### src/rtl/mem2_stage.sv
// Registered MEM2 stage: holds one entry, waits for RAM read data on loads and
// formats it (lane select + extension). Optional MEM2_MISALIGN_TRAP_EN flags misaligned loads.
module mem2_stage #(
    parameter int XLEN = 32,
    localparam int OFFW = $clog2(XLEN / 8)
) (
    input  logic            clk,
    input  logic            rst,
    input  logic            flush,
    input  logic            in_valid,
    output logic            in_ready,
    input  logic [6:0]      opcode_in,
    input  logic [2:0]      funct3_in,
    input  logic [4:0]      rd_addr_in,
    input  logic [XLEN-1:0] rd_data_in,
    input  logic [OFFW-1:0] addr_lo_in,
    input  logic            ram_rvalid,
    input  logic [XLEN-1:0] ram_data,
    output logic            out_valid,
    input  logic            out_ready,
    output logic            rd_we_out,
    output logic [4:0]      rd_addr_out,
    output logic [XLEN-1:0] rd_data_out,
    output logic            exc_out
);

    localparam logic [6:0] OPC_LOAD   = 7'b0000011;
    localparam logic [6:0] OPC_STORE  = 7'b0100011;
    localparam logic [6:0] OPC_BRANCH = 7'b1100011;

    localparam logic [2:0] FUNCT3_B  = 3'b000;
    localparam logic [2:0] FUNCT3_H  = 3'b001;
    localparam logic [2:0] FUNCT3_W  = 3'b010;
    localparam logic [2:0] FUNCT3_D  = 3'b011;
    localparam logic [2:0] FUNCT3_BU = 3'b100;
    localparam logic [2:0] FUNCT3_HU = 3'b101;
    localparam logic [2:0] FUNCT3_WU = 3'b110;

    typedef enum logic [1:0] {EMPTY, WAIT_RAM, FULL} state_t;

    state_t          state, state_next;
    logic            accept, is_load, ram_take;
    logic [2:0]      ld_funct3;
    logic [4:0]      ld_rd_addr;
    logic [OFFW-1:0] ld_addr_lo;
    logic [OFFW-1:0] align_mask, aligned_off;
    logic [XLEN-1:0] lane, fmt_data, load_data;
    logic            fmt_ok, load_we;

    assign in_ready  = (state == EMPTY) || ((state == FULL) && out_ready);
    assign out_valid = (state == FULL);
    assign accept    = in_valid && in_ready;
    assign is_load   = (opcode_in == OPC_LOAD);
    assign ram_take  = (state == WAIT_RAM) && ram_rvalid;

    always_ff @(posedge clk or posedge rst) begin
        if (rst) begin
            state <= EMPTY;
        end else begin
            state <= state_next;
        end
    end

    always_comb begin
        state_next = state;
        if (flush) begin
            state_next = EMPTY;
        end else begin
            case (state)
                EMPTY:    if (accept) state_next = is_load ? WAIT_RAM : FULL;
                WAIT_RAM: if (ram_rvalid) state_next = FULL;
                FULL: begin
                    if (out_ready) begin
                        if (accept) state_next = is_load ? WAIT_RAM : FULL;
                        else        state_next = EMPTY;
                    end
                end
                default:  state_next = EMPTY;
            endcase
        end
    end

    // The access size is 1 << funct3[1:0] bytes; clearing the low offset bits
    // aligns the lane to it (and truncates misaligned offsets when not trapping).
    always_comb begin
        align_mask  = {OFFW{1'b1}} << ld_funct3[1:0];
        aligned_off = ld_addr_lo & align_mask;
        lane        = ram_data >> {aligned_off, 3'b000};
        fmt_data    = '0;
        fmt_ok      = 1'b1;
        case (ld_funct3)
            FUNCT3_B:  fmt_data = XLEN'($signed(lane[7:0]));
            FUNCT3_BU: fmt_data = XLEN'(lane[7:0]);
            FUNCT3_H:  fmt_data = XLEN'($signed(lane[15:0]));
            FUNCT3_HU: fmt_data = XLEN'(lane[15:0]);
            FUNCT3_W:  fmt_data = XLEN'($signed(lane[31:0]));
            FUNCT3_WU: begin
                if (XLEN == 64) fmt_data = XLEN'(lane[31:0]);
                else            fmt_ok   = 1'b0;
            end
            FUNCT3_D: begin
                if (XLEN == 64) fmt_data = lane;
                else            fmt_ok   = 1'b0;
            end
            default:   fmt_ok = 1'b0;
        endcase
    end

`ifdef MEM2_MISALIGN_TRAP_EN
    logic misaligned;

    assign misaligned = fmt_ok && (|(ld_addr_lo & ~align_mask));
    assign load_we    = !misaligned;
    assign load_data  = (fmt_ok && !misaligned) ? fmt_data : '0;

    always_ff @(posedge clk or posedge rst) begin
        if (rst) begin
            exc_out <= 1'b0;
        end else if (!flush) begin
            if (ram_take)                 exc_out <= misaligned;
            else if (accept && !is_load)  exc_out <= 1'b0;
        end
    end
`else
    assign exc_out   = 1'b0;
    assign load_we   = 1'b1;
    assign load_data = fmt_ok ? fmt_data : '0;
`endif

    // Result and pending-load registers; flush drops both the accept and the RAM return.
    always_ff @(posedge clk or posedge rst) begin
        if (rst) begin
            rd_we_out   <= 1'b0;
            rd_addr_out <= '0;
            rd_data_out <= '0;
            ld_funct3   <= '0;
            ld_rd_addr  <= '0;
            ld_addr_lo  <= '0;
        end else if (!flush) begin
            if (ram_take) begin
                rd_we_out   <= load_we;
                rd_addr_out <= ld_rd_addr;
                rd_data_out <= load_data;
            end else if (accept) begin
                if (is_load) begin
                    ld_funct3  <= funct3_in;
                    ld_rd_addr <= rd_addr_in;
                    ld_addr_lo <= addr_lo_in;
                end else begin
                    rd_we_out   <= !((opcode_in == OPC_BRANCH) || (opcode_in == OPC_STORE));
                    rd_addr_out <= rd_addr_in;
                    rd_data_out <= rd_data_in;
                end
            end
        end
    end

endmodule

### config.mk
export PLATFORM = ihp-sg13g2
export DESIGN_NAME = mem2_stage
export DESIGN_NICKNAME = d
export VERILOG_FILES = /design/src/rtl/mem2_stage.sv
export SDC_FILE = /design/constraint.sdc
export NUM_CORES = 1
export LEC_CHECK = 0
export BUFFER_PORTS_ARGS = -buffer_cell sg13g2_buf_2
export CAP_MARGIN = 15
export CORE_MARGIN = 17
export CORE_UTILIZATION = 45
export DETAILED_ROUTE_END_ITERATION = 16
export PLACE_DENSITY = 0.8
export SLEW_MARGIN = 20
export SYNTH_ARGS = -nofsm -noshare
export SYNTH_HDL_FRONTEND = slang
export SYNTH_SLANG_ARGS = --single-unit
### constraint.sdc
create_clock -name clk -period 1.9 [get_ports clk]
set_input_delay 0.38 -clock clk [delete_from_list [all_inputs] [get_ports clk]]
set_output_delay 0.38 -clock clk [all_outputs]
set_load 0.05 [all_outputs]
# == Word level (Yosys, flattened, before mapping) ==
# Index checks and enable logic that the tools add are counted.
# totals
output_inout_bits,41
in_bits,87
regBits,50
elab_cells,57
# classes
n_shift,2
mux,19
reduce_logical,13
eq_ne,13
bitwise_logic,3
# ops
op,n
one-hot mux 32 bit (5 select lines),1
2-to-1 mux 32 bit,4
>> shifter 32 x 5 -> 32 bit,1
2-to-1 mux 5 bit,3
2-to-1 mux 2 bit,6
"equality test 7 x 2 -> 1 bit, second input constant",1
"equality test 7 x 6 -> 1 bit, second input constant",1
"equality test 7 bit, second input constant",1
"equality test 3 bit, second input constant",2
"inequality test 3 bit, second input constant",2
one-hot mux 2 bit (3 select lines),1
AND reduction 3 bit,2
OR reduction 5 bit,1
2-to-1 mux 1 bit,4
AND reduction 4 bit,1
"equality test 3 x 1 -> 1 bit, second input constant",1
"equality test 3 x 2 -> 1 bit, second input constant",1
logical AND 1 bit,3
zero test 3 bit,1
"inequality test 3 x 2 -> 1 bit, second input constant",1
AND 2 bit,1
"equality test 2 x 1 -> 1 bit, second input constant",1
"equality test 2 bit, second input constant",1
zero test 2 bit,1
6 further kinds,8

# == Logic depth before layout (Yosys ltp) ==
# Gate-level depths: netlist of the first run.
# logic_depth
word_depth,8
ltp_mapped,8
depth_no_buf,6

# == Worst setup path after synthesis of the first run ==
# No wires, ideal clock.
# synth_path
kind,input-to-reg
startpoint,input opcode_in[2]
endpoint,register rd_data_out[18]
path_buffers,2
path_slack_ns,0.594
t_arrival_ns,1.177
required_time_ns,1.771
path_stages,8
setup_ns,0.129
cell_sequence,nand2b_1 > nor4_1 > a21oi_1 > nor2_1 > buf_2 > buf_4 > a22oi_1 > a22oi_1
# synth_between
elab_chain_cells,3
# synth_rtl
element,line_no,rtl
from (decl),12,"input logic [6:0] opcode_in,"
equality test 7 x 2 -> 1 bit,53,assign is_load = (opcode_in == OPC_LOAD);
inequality test 2 x 1 -> 1 bit (no line),--,
AND reduction 3 bit (no line),--,
to (signal assigned),143,rd_data_out <= load_data;
to (signal assigned),152,rd_data_out <= rd_data_in;
to (decl),23,"output logic [XLEN-1:0] rd_data_out,"
# Every way passes these cells.
# A chain may end at the register's enable or synchronous reset.

# == Worst setup path in the final report of the first run ==
# layout_path
startpoint,register ld_addr_lo[0]
endpoint,register rd_data_out[27]
# layout_between
elab_chain_cells,5
# layout_rtl
element,line_no,rtl
from (decl),45,logic [OFFW-1:0] ld_addr_lo;
from (signal assigned),148,ld_addr_lo <= addr_lo_in;
AND 2 bit,87,aligned_off = ld_addr_lo & align_mask;
>> shifter 32 x 5 -> 32 bit,88,"lane = ram_data >> {aligned_off, 3'b000};"
one-hot mux 32 bit (5 select lines),91,case (ld_funct3)
2-to-1 mux 32 bit,127,assign load_data = fmt_ok ? fmt_data : '0;
2-to-1 mux 32 bit,140,if (ram_take) begin
# Every way passes these cells.

==> results.toml, run 1 <==
[clocking]
clk_latency_ns = 0.24
cts.clk_slew.worst_paths_ns = 0.05
clk_path_buf_depth = 2
cts_resized = 0
cts_buffers = 9
cts_setup_buffers = 0
htree_num_levels = 3
ctsHoldBuffers = 0
cts-root-buf = "buf_4"
cts_sinks = 50
cts_tree = "built"

[yosys]
synth_area_leader_cell = "dfrbpq_1"
synthTopCellsByCount = "dfrbpq_1 (50), nand2_1 (41), a22oi_1 (40), a21oi_1 (39), o21ai_1 (32)"
synth.distinct_cells = 30
synthMuxAreaShare_pct = 9.327
synth_most_common_cell = "dfrbpq_1"
yosysWarnings = 1
synth_top_area_share_pct = 46.81
synth_cells = 318
yosys.area_share.simple_pct = 15.53
synth_flop_cell = "dfrbpq_1"
ys_seq_elements = 50
yosysSeqAreaShare_pct = 46.81
syn_nets = 405
synth_comb_area_leader = "compound AO/OA/AOI/OAI gates"
avgSynthCellArea_um2 = 16.46
synthTopCellsByArea = "dfrbpq_1 (47%), a22oi_1 (8.3%), a21oi_1 (6.8%), nand2_1 (5.7%), o21ai_1 (5.5%)"
synthXorXnorAreaFrac_pct = 0
synth_compound_area_share_pct = 22.37
synth.cell_area_mm2 = 0.005235

[floorplan]
fp.dieW_um = 141.9
die_y_um = 141.9
rows = 28
pin_count = 128
start_util_pct = 46.00
fp.coreArea_mm2 = 0.01138
dieArea_mm2 = 0.02012
taps = 0

[run]
maxCapViolations = 0

[route]
drtIter0Drc = 225
final_antenna_net_count = 0
drc = 0
drt_wl_total_mm = 13.85
vias_per_cell = 6.249
drt_first_pass_iters = 4
wl_per_cell_um = 29.04
num_vias = 2981

[timing]
fin_setup_tns_ns = 0
drv_fanout = 0
slew-limit-headroom_pct = 87.53
finalSetupViolCount = 0
worst_pin_slew_ns = 0.3126
rsz0062_at_grt = "no"
skew_ns = 0.006474
finalHoldViolCount = 0
fmax_mhz = 638.2
finalMaxSlewViolations = 0
fin_crit_sh_pct = 82.46
min_period_ns = 1.567

[grt]
grt_pass1_vias = 3050
grt_util_all_layers_pct = 9.528
grt-ovfl-total = 0
grt_pass1_wl_mm = 20.91
grt_max_degree = 9
grt_antenna_before_repair = 0

[layout]
area_growth_pct = 26.07
nets = 560
fin_area_mm2 = 0.006599
antenna_cells = 0
layout-drive-gt1-share_pct = 30.82

[placed_design]
dp_hpwl_mm = 11.50
gp_congestion = 0.5788
io_buffers = 126
place_area_mm2 = 0.006436

[critical_path]
slowest_stage = "nor2b_2"
start_kind = "flop"
max_stage_delay_ns = 0.22
crit_path_max_fanout = 8
endpoint_kind = "flop"
reg2reg_from = "ld_addr_lo[0]$_DFFE_PP0P_"
crit_family = "compound AO/OA/AOI/OAI gates"
cp_num_buf_inv = 1
cp_data_arrival_time_ns = 1.68
critPathLaunch = "ld_addr_lo[0]$_DFFE_PP0P_"
critical_path_class = "reg2reg"
cp.required_ns = 2.01
crit_chain = "nor2b_2 > mux2_1 > a221oi_1 > o21ai_1 > nor2_2 > buf_1 > a22oi_1"

[pwr]
power.total_w = 0.002644
irDropWorstVdd_v = 0.005096
power_density_mw_per_mm2 = 400.7
leakage_nw = 329.4

[hold_path]
holdCritPathClass = "in2reg"
worstHoldStart = "opcode_in[5]"

[run_status]
status = "finished, final reports clean"
==> registers in the layout, summed over array words and instances, names as in the netlist <==
register and flops:
ld_funct3 3, rd_we_out 1, ld_addr_lo 2, state 2, ld_rd_addr 5, rd_addr_out 5, rd_data_out 32
==> worst paths after layout <==
kind / endpoint / slack [ns] / cells past startpoint
setup / recovery: rd_data_out[27]$_DFFE_PP0P_ / 0.33 / 7
hold / removal: rd_we_out$_DFFE_PP0P_ / 0.28 / 2
setup reg to reg: rd_data_out[27]$_DFFE_PP0P_ / 0.33 / 7
hold reg to reg: rd_data_out[1]$_DFFE_PP0P_ / 0.28 / 2
max in group asynchronous: rd_data_out[27]$_DFFE_PP0P_ / 0.97 / 4
min in group asynchronous: rd_we_out$_DFFE_PP0P_ / 0.47 / 2
==> cell usage in the layout (no fill, tap or decap) <==
| master | netlist | final |
|---|---|---|
| a21oi_1 | 39 | 39 |
| a21o_1 | 5 | 5 |
| o21ai_1 | 32 | 32 |
| buf_4 | 7 | 10 |
| inv_1 | 8 | 14 |
| mux2_2 | 2 | 2 |
| a22oi_1 | 40 | 40 |
| mux4_1 | 7 | 7 |
| nand3_1 | 8 | 8 |
| mux2_1 | 10 | 10 |
| nor2_2 | 2 | 2 |
| or4_1 | 1 | 1 |
| nand2b_1 | 7 | 7 |
| nand2_2 | 1 | 1 |
| nor2b_2 | 2 | 2 |
| nor4_1 | 1 | 1 |
| dfrbpq_1 | 50 | 50 |
| and3_1 | 1 | 1 |
| or2_1 | 1 | 1 |
| buf_2 | 7 | 130 |
| nor2b_1 | 6 | 6 |
| and2_1 | 8 | 8 |
| buf_1 | 8 | 37 |
| a221oi_1 | 2 | 2 |
| nand2_1 | 41 | 41 |
| tielo | 1 | 1 |
| nor3_1 | 5 | 5 |
| nor2_1 | 14 | 14 |
==> per-layer routing <==
metal	vias to the layer above	wire length, um	track usage, %
Metal2	1347	7002	24.28
Metal4	2	636	0.1620
Metal3	116	6177	14.76
Metal1	1516	-	-
Metal5	-	36	0
==> cell type report <==
| type | count | area, um^2 |
|---|---|---|
| clock buffer | 9 | 130.6 |
| sequential | 50 | 2449 |
| clock inverter | 6 | 32.66 |
| fill | 660 | 4781 |
| timing repair buffer | 168 | 1462 |
| inverter | 8 | 43.55 |
| multi-input combinational | 235 | 2473 |
| tie | 1 | 7.258 |
==> through the flow <==
| stage | setup WS [ns] | hold slack (ns) | cells | utilization, % |
|---|---|---|---|---|
| 2_1_floorplan | 0.4376 | 0.2981 | 318 | - |
| 3_3_place_gp | 0.3158 | 0.2721 | 462 | 56.55 |
| 3_5_place_dp | 0.2518 | 0.2758 | 462 | 56.55 |
| 4_1_cts | 0.3215 | 0.2658 | 477 | 57.99 |
| 5_1_grt | 0.2169 | 0.2630 | 477 | 57.99 |
| 6_report | 0.3332 | 0.2759 | 477 | 57.99 |
==> where the power goes <==
part | switching [W] | internal, W
combinational | 0.000386 | 0.000211
sequential | 0.0000551 | 0.00157
clock | 0.000235 | 0.000184
==> cells by family after synthesis <==
group	Yosys count
AO/OA/AOI/OAI	118
AND/OR/NAND/NOR	98
flip-flops	50
buffers and inverters	32
multiplexers	19
other	1
Note: power is estimated with default switching activity, not from simulation.
==> run 2: changes to the inputs <==
--- a/config.mk
+++ b/config.mk
@@ -5,12 +5,13 @@
 export SDC_FILE = /design/constraint.sdc
 export NUM_CORES = 1
 export LEC_CHECK = 0
+export ABC_AREA = 1
 export BUFFER_PORTS_ARGS = -buffer_cell sg13g2_buf_2
 export CAP_MARGIN = 15
 export CORE_MARGIN = 17
 export CORE_UTILIZATION = 45
 export DETAILED_ROUTE_END_ITERATION = 16
-export PLACE_DENSITY = 0.8
+export PLACE_DENSITY = 0.82
 export SLEW_MARGIN = 20
 export SYNTH_ARGS = -nofsm -noshare
 export SYNTH_HDL_FRONTEND = slang
==> constraint.sdc (replaced) <==
create_clock -name clk -period 1.34 [get_ports clk]
set_input_delay 0.268 -clock clk [delete_from_list [all_inputs] [get_ports clk]]
set_output_delay 0.268 -clock clk [all_outputs]
set_load 0.05 [all_outputs]
==> results.toml, run 2 <==
[run_status]
status = "finished, final reports clean"

[timing]
finalMaxSlewViolations = 0
worst_pin_slew_ns = 0.2313
slew-limit-headroom_pct = 90.77
finalHoldViolCount = 0
min_period_ns = 1.263
fin_crit_sh_pct = 94.24
drv_fanout = 0
finalSetupViolCount = 0
fmax_mhz = 791.9
skew_ns = 0.01058

[placed_design]
gp_congestion = 0.5014
dp_hpwl_mm = 12.59
io_buffers = 126
place_area_mm2 = 0.007323

[yosys]
yosysSeqAreaShare_pct = 41.76
synth_most_common_cell = "nand2_1"
synthTopCellsByCount = "nand2_1 (122), nor2_1 (99), dfrbpq_1 (50), inv_1 (42), nand3_1 (42)"
synth_top_area_share_pct = 41.76
ys_seq_elements = 50
synth.distinct_cells = 18
synth_cells = 488
avgSynthCellArea_um2 = 12.02
synth_area_leader_cell = "dfrbpq_1"
synthTopCellsByArea = "dfrbpq_1 (42%), nand2_1 (15%), nor2_1 (12%), nand3_1 (6.5%), a21oi_1 (6.3%)"
syn_nets = 575
yosysWarnings = 1
synth.cell_area_mm2 = 0.005866
synth_flop_cell = "dfrbpq_1"

[layout]
final_common_cell = "buf_2"
nets = 748
area_growth_pct = 28.12
largest-register = "rd_data_out"
largest_reg_flops = 32
fin_area_mm2 = 0.007515
final_cell_mix = "buf_2 (142), nand2_1 (120), nor2_1 (98)"
layout-drive-gt1-share_pct = 25.86
antenna_cells = 0
reg_top3 = "rd_data_out: 32 flops, ld_rd_addr: 5 flops, rd_addr_out: 5 flops"

[floorplan]
pin_count = 128
fp.coreArea_mm2 = 0.01247
taps = 0
die_y_um = 148.2
start_util_pct = 47.04
rows = 29
dieArea_mm2 = 0.02195
fp.dieW_um = 148.2

[hold_path]
holdCritPathClass = "in2reg"
whs_path_depth = 3
worstHoldStart = "funct3_in[2]"
whs_endpoint = "ld_funct3[2]$_DFFE_PP0P_"

[route]
wl_per_cell_um = 22.64
num_vias = 3622
drt_wl_total_mm = 15.06
final_antenna_net_count = 0
drc = 0
wl_metal3_mm = 5.927
vias_per_cell = 5.447
drt_first_pass_iters = 4
drtIter0Drc = 201
wl_metal2_mm = 8.132
wl_metal4_um = 973

[critical_path]
cp.depth = 10
cp.required_ns = 1.46
slowest_stage = "dfrbpq_2"
endpoint_kind = "flop"
crit_chain = "inv_1 > nand2_2 > nor3_2 > a21oi_1 > buf_1 > nand4_1 > buf_4 > buf_1 > nor2_1 > a21oi_1"
cp_num_buf_inv = 4
crit_path_max_fanout = 8
r2r-end = "ld_funct3[1]$_DFFE_PP0P_"
cp_data_arrival_time_ns = 1.38
ff2ff_setup_slack_ns = 0.08
critPathLaunch = "state[1]$_DFFE_PP0P_"
r2r_cells = 10
reg2reg_from = "state[1]$_DFFE_PP0P_"
start_kind = "flop"
crit_family = "buffers and inverters"
critical_path_class = "reg2reg"
max_stage_delay_ns = 0.22

[pwr]
irDropWorstVdd_v = 0.01034
power_density_mw_per_mm2 = 558.6
power.total_w = 0.004198
leakage_nw = 343.9

[grt]
grt_max_degree = 9
grt_util_all_layers_pct = 9.222
grt_pass1_vias = 3605
grt_antenna_before_repair = 0
grt_pass1_wl_mm = 22.82
grt-ovfl-total = 0

[clocking]
cts_sinks = 50
cts_buffers = 9
ctsHoldBuffers = 0
cts.clk_slew.worst_paths_ns = 0.06
cts_tree = "built"
cts_setup_buffers = 0
cts-root-buf = "buf_4"
clk_path_buf_depth = 2
htree_num_levels = 3
cts_resized = 0
clk_latency_ns = 0.24

[run]
maxCapViolations = 0
## run 2: changes by cell type after synthesis, sizes merged, moves of 8 or more
cell	delta
inv	+38
nand3	+34
nor2	+84
a22oi	-40
and2	-8
mux2	-12
nand2	+84
## run 2: logic make-up after synthesis
group	share of synthesized area, %
simple gates	37.58
compound gates	11.75
buf+inv	8.784
flops	41.76
other cells	0.1237
## run 2: stage by stage
stage          setup TNS [ns]  hold slack (ns)  setup slack [ns]  instances  util, %
2_1_floorplan               0           0.2687           0.06154        488        -
3_3_place_gp                0           0.2812           0.06661        650    58.72
3_5_place_dp         -0.02087           0.2827         -0.009126        650    58.72
4_1_cts                     0           0.1758           0.01367        665    60.03
5_1_grt              -0.03716           0.1778          -0.01994        665    60.26
6_report                    0           0.1941           0.07714        665    60.26
## run 2: metal layers
layer   global-route usage [%]  share of wire [%]  up-vias
Metal5                       0               0.15        -
Metal3                   13.37                 39      114
Metal4                  0.9627                6.5        3
Metal2                   23.88                 54     1581
Metal1                       -                  -     1924
## run 2: layout make-up
type                            count  area, um^2
Clock buffer                        9       130.6
Inverter                           46       259.5
Multi-Input combinational cell    362        2918
Timing Repair Buffer              191        1716
Tie cell                            1       7.258
Sequential cell                    50        2451
Clock inverter                      6       32.66
Fill cell                         713        4955
## run 2: worst max-delay path by stage
| stage | endpoint | slack, ns |
|---|---|---|
| 2_1_floorplan | rd_data_out[8]$_DFFE_PP0P_ | 0.06 |
| 3_3_place_gp | rd_addr_out[0]$_DFFE_PP0P_ | 0.07 |
| 3_5_place_dp | rd_addr_out[0]$_DFFE_PP0P_ | -0.009 |
| 4_1_cts | rd_addr_out[0]$_DFFE_PP0P_ | 0.01 |
| 5_1_grt | rd_data_out[27]$_DFFE_PP0P_ | -0.02 |
| 6_report | ld_funct3[1]$_DFFE_PP0P_ | 0.08 |
## run 2: worst reg2reg max path, delay by kind of cell, from the launching register on
family                 cells  stage delay, ns
AOI/OAI and AO/OA          2            0.15
buffers and inverters      4            0.47
DFF                        1            0.22
and+or+nand+nor            4            0.32
## run 2: report_power, final
| group | switching [W] | total (W) | internal (W) |
|---|---|---|---|
| Sequential | 0.0000932 | 0.00242 | 0.00233 |
| Clock | 0.000361 | 0.000623 | 0.000262 |
| Combinational | 0.000785 | 0.00116 | 0.000372 |
| Total | 0.00124 | 0.00420 | 0.00296 |
==> run 3: changes to the inputs <==
--- a/config.mk
+++ b/config.mk
@@ -11,7 +11,7 @@
 export CORE_MARGIN = 17
 export CORE_UTILIZATION = 45
 export DETAILED_ROUTE_END_ITERATION = 16
-export PLACE_DENSITY = 0.82
+export PLACE_DENSITY = 0.87
 export SLEW_MARGIN = 20
 export SYNTH_ARGS = -nofsm -noshare
 export SYNTH_HDL_FRONTEND = slang
==> results.toml, run 3 (same netlist as run 2, synthesis figures left out) <==
[critical_path]
endpoint = "rd_data_out[1]$_DFFE_PP0P_"
crit_path_max_fanout = 8
max_stage_delay_ns = 0.23
cp.required_ns = 1.45
crit_chain = "nor3_1 > buf_1 > buf_8 > nand2_1 > o21ai_1 > nor2_1 > nor3_1 > nor2_1 > nor2_1"
slowest_stage = "dfrbpq_1"
cp_data_arrival_time_ns = 1.39
critical_path_class = "reg2reg"
crit_family = "simple AND/OR/NAND/NOR gates"
reg2reg_from = "ld_funct3[1]$_DFFE_PP0P_"
endpoint_kind = "flop"
r2r-end = "rd_data_out[1]$_DFFE_PP0P_"
ff2ff_setup_slack_ns = 0.06
cpMostUsedCell = "nor2_1"
start_kind = "flop"
cp_num_buf_inv = 2
critPathLaunch = "ld_funct3[1]$_DFFE_PP0P_"
cp.depth = 9
r2r_cells = 9

[layout]
layout-drive-gt1-share_pct = 26.57
largest_reg_flops = 32
final_cell_mix = "buf_2 (146), nand2_1 (121), nor2_1 (97)"
largest-register = "rd_data_out"
final_common_cell = "buf_2"
reg_top3 = "rd_data_out: 32 flops, ld_rd_addr: 5 flops, rd_addr_out: 5 flops"
area_growth_pct = 29.17
nets = 753
antenna_cells = 0
final_cells = 670
fin_area_mm2 = 0.007577

[timing]
fmax_mhz = 783.3
finalMaxSlewViolations = 0
drv_fanout = 0
fin_ws_ns = 0.06330
worst_pin_slew_ns = 0.3314
min_period_ns = 1.277
finalHoldViolCount = 0
finalSetupViolCount = 0
fin_setup_tns_ns = 0
slew-limit-headroom_pct = 86.78
holdWs_ns = 0.2080
skew_ns = 0.009139
fin_crit_sh_pct = 95.28
rsz0062_at_grt = "yes"

[placed_design]
dp_slack_ns = 0.01754
gp_congestion = 0.5220
place_area_mm2 = 0.007370
dpl.cell_count = 655
io_buffers = 126
dp_hpwl_mm = 12.76

[route]
num_vias = 3701
drt_first_pass_iters = 4
drtIter0Drc = 224
drc = 0
final_antenna_net_count = 0
wl_per_cell_um = 22.49
vias_per_cell = 5.524
drt_wl_total_mm = 15.07

[clocking]
htree_num_levels = 3
clk_path_buf_depth = 2
cts-root-buf = "buf_4"
cts.clk_slew.worst_paths_ns = 0.06
cts_buffers = 9
clk_latency_ns = 0.24
cts_tree = "built"
ctsHoldBuffers = 0
cts_sinks = 50

[grt]
grt_pass1_wl_mm = 22.80
grt-ovfl-total = 0
grt_pass1_vias = 3654
grt_antenna_before_repair = 0
grt_util_all_layers_pct = 9.181
grt_max_degree = 9

[floorplan]
rows = 29
pin_count = 128
fp.coreArea_mm2 = 0.01247
dieArea_mm2 = 0.02195
fp.dieW_um = 148.2
die_y_um = 148.2
taps = 0
start_util_pct = 47.04

[pwr]
irDropWorstVdd_v = 0.006381
power_density_mw_per_mm2 = 551.4
leakage_nw = 342.1

[hold_path]
holdCritPathClass = "in2reg"

[run_status]
status = "finished, final reports clean"

[run]
maxCapViolations = 0
run 3: cell types whose count changed in the layout (fill, tap and decap cells not counted):
cell | before | now
nand2_1 | 120 | 121
buf_2 | 142 | 146
nor2_2 | 2 | 3
nor2_1 | 98 | 97
inv_1 | 47 | 46
buf_8 | 4 | 5
inv_2 | 5 | 6
nand2_2 | 6 | 5
run 3: tightest hold or removal path, stage by stage:
cell,delay [ns]
buf_2,0.06
nor2_1,0.06
a21oi_1,0.03
run 3: cell type report:
type | instances | area (um^2)
Inverter | 46 | 261.3
Clock inverter | 6 | 32.66
Sequential cell | 50 | 2451
Clock buffer | 9 | 130.6
Timing Repair Buffer | 196 | 1776
Fill cell | 722 | 4893
Tie cell | 1 | 7.258
Multi-Input combinational cell | 362 | 2918
run 3: how the worst min path moves through the flow:
stage / start / to / slack, ns / cells after the start
after floorplan: ld_rd_addr[2]$_DFFE_PP0P_ / ld_rd_addr[2]$_DFFE_PP0P_ / 0.27 / 2
after CTS: addr_lo_in[1] / ld_addr_lo[1]$_DFFE_PP0P_ / 0.20 / 3
after global placement: ld_rd_addr[1]$_DFFE_PP0P_ / ld_rd_addr[1]$_DFFE_PP0P_ / 0.28 / 2
after global routing: rd_addr_in[4] / ld_rd_addr[4]$_DFFE_PP0P_ / 0.19 / 3
final: funct3_in[0] / ld_funct3[0]$_DFFE_PP0P_ / 0.21 / 3
after detailed placement: rd_data_out[12]$_DFFE_PP0P_ / rd_data_out[12]$_DFFE_PP0P_ / 0.28 / 2
run 3: repair_timing:
action,4_1_cts,5_1_grt
resized for setup,0,16
setup endpoints to repair,0,45
setup buffers,0,0
run 3: per-layer routing:
metal	GRT usage (%)	part of all wire [%]	vias up	routed length, um
Metal1	-	-	1938	-
Metal2	24.03	54	1638	8126
Metal3	13.81	41	125	6194
Metal4	0.06279	5.0	0	750
Metal5	0	0	-	0
run 3: power breakdown:
| group | total, W | switching, W | internal, W |
|---|---|---|---|
| clock | 0.000600 | 0.000338 | 0.000261 |
| sequential | 0.00242 | 0.0000968 | 0.00233 |
| combinational | 0.00115 | 0.000783 | 0.000372 |
run 3: stage by stage:
stage	utilization (%)	power (W)
after floorplan	-	0.003160
after global placement	59.10	0.003568
after detailed placement	59.10	0.003600
after CTS	60.41	0.004195
after global routing	60.76	0.004366
final	60.76	0.004178
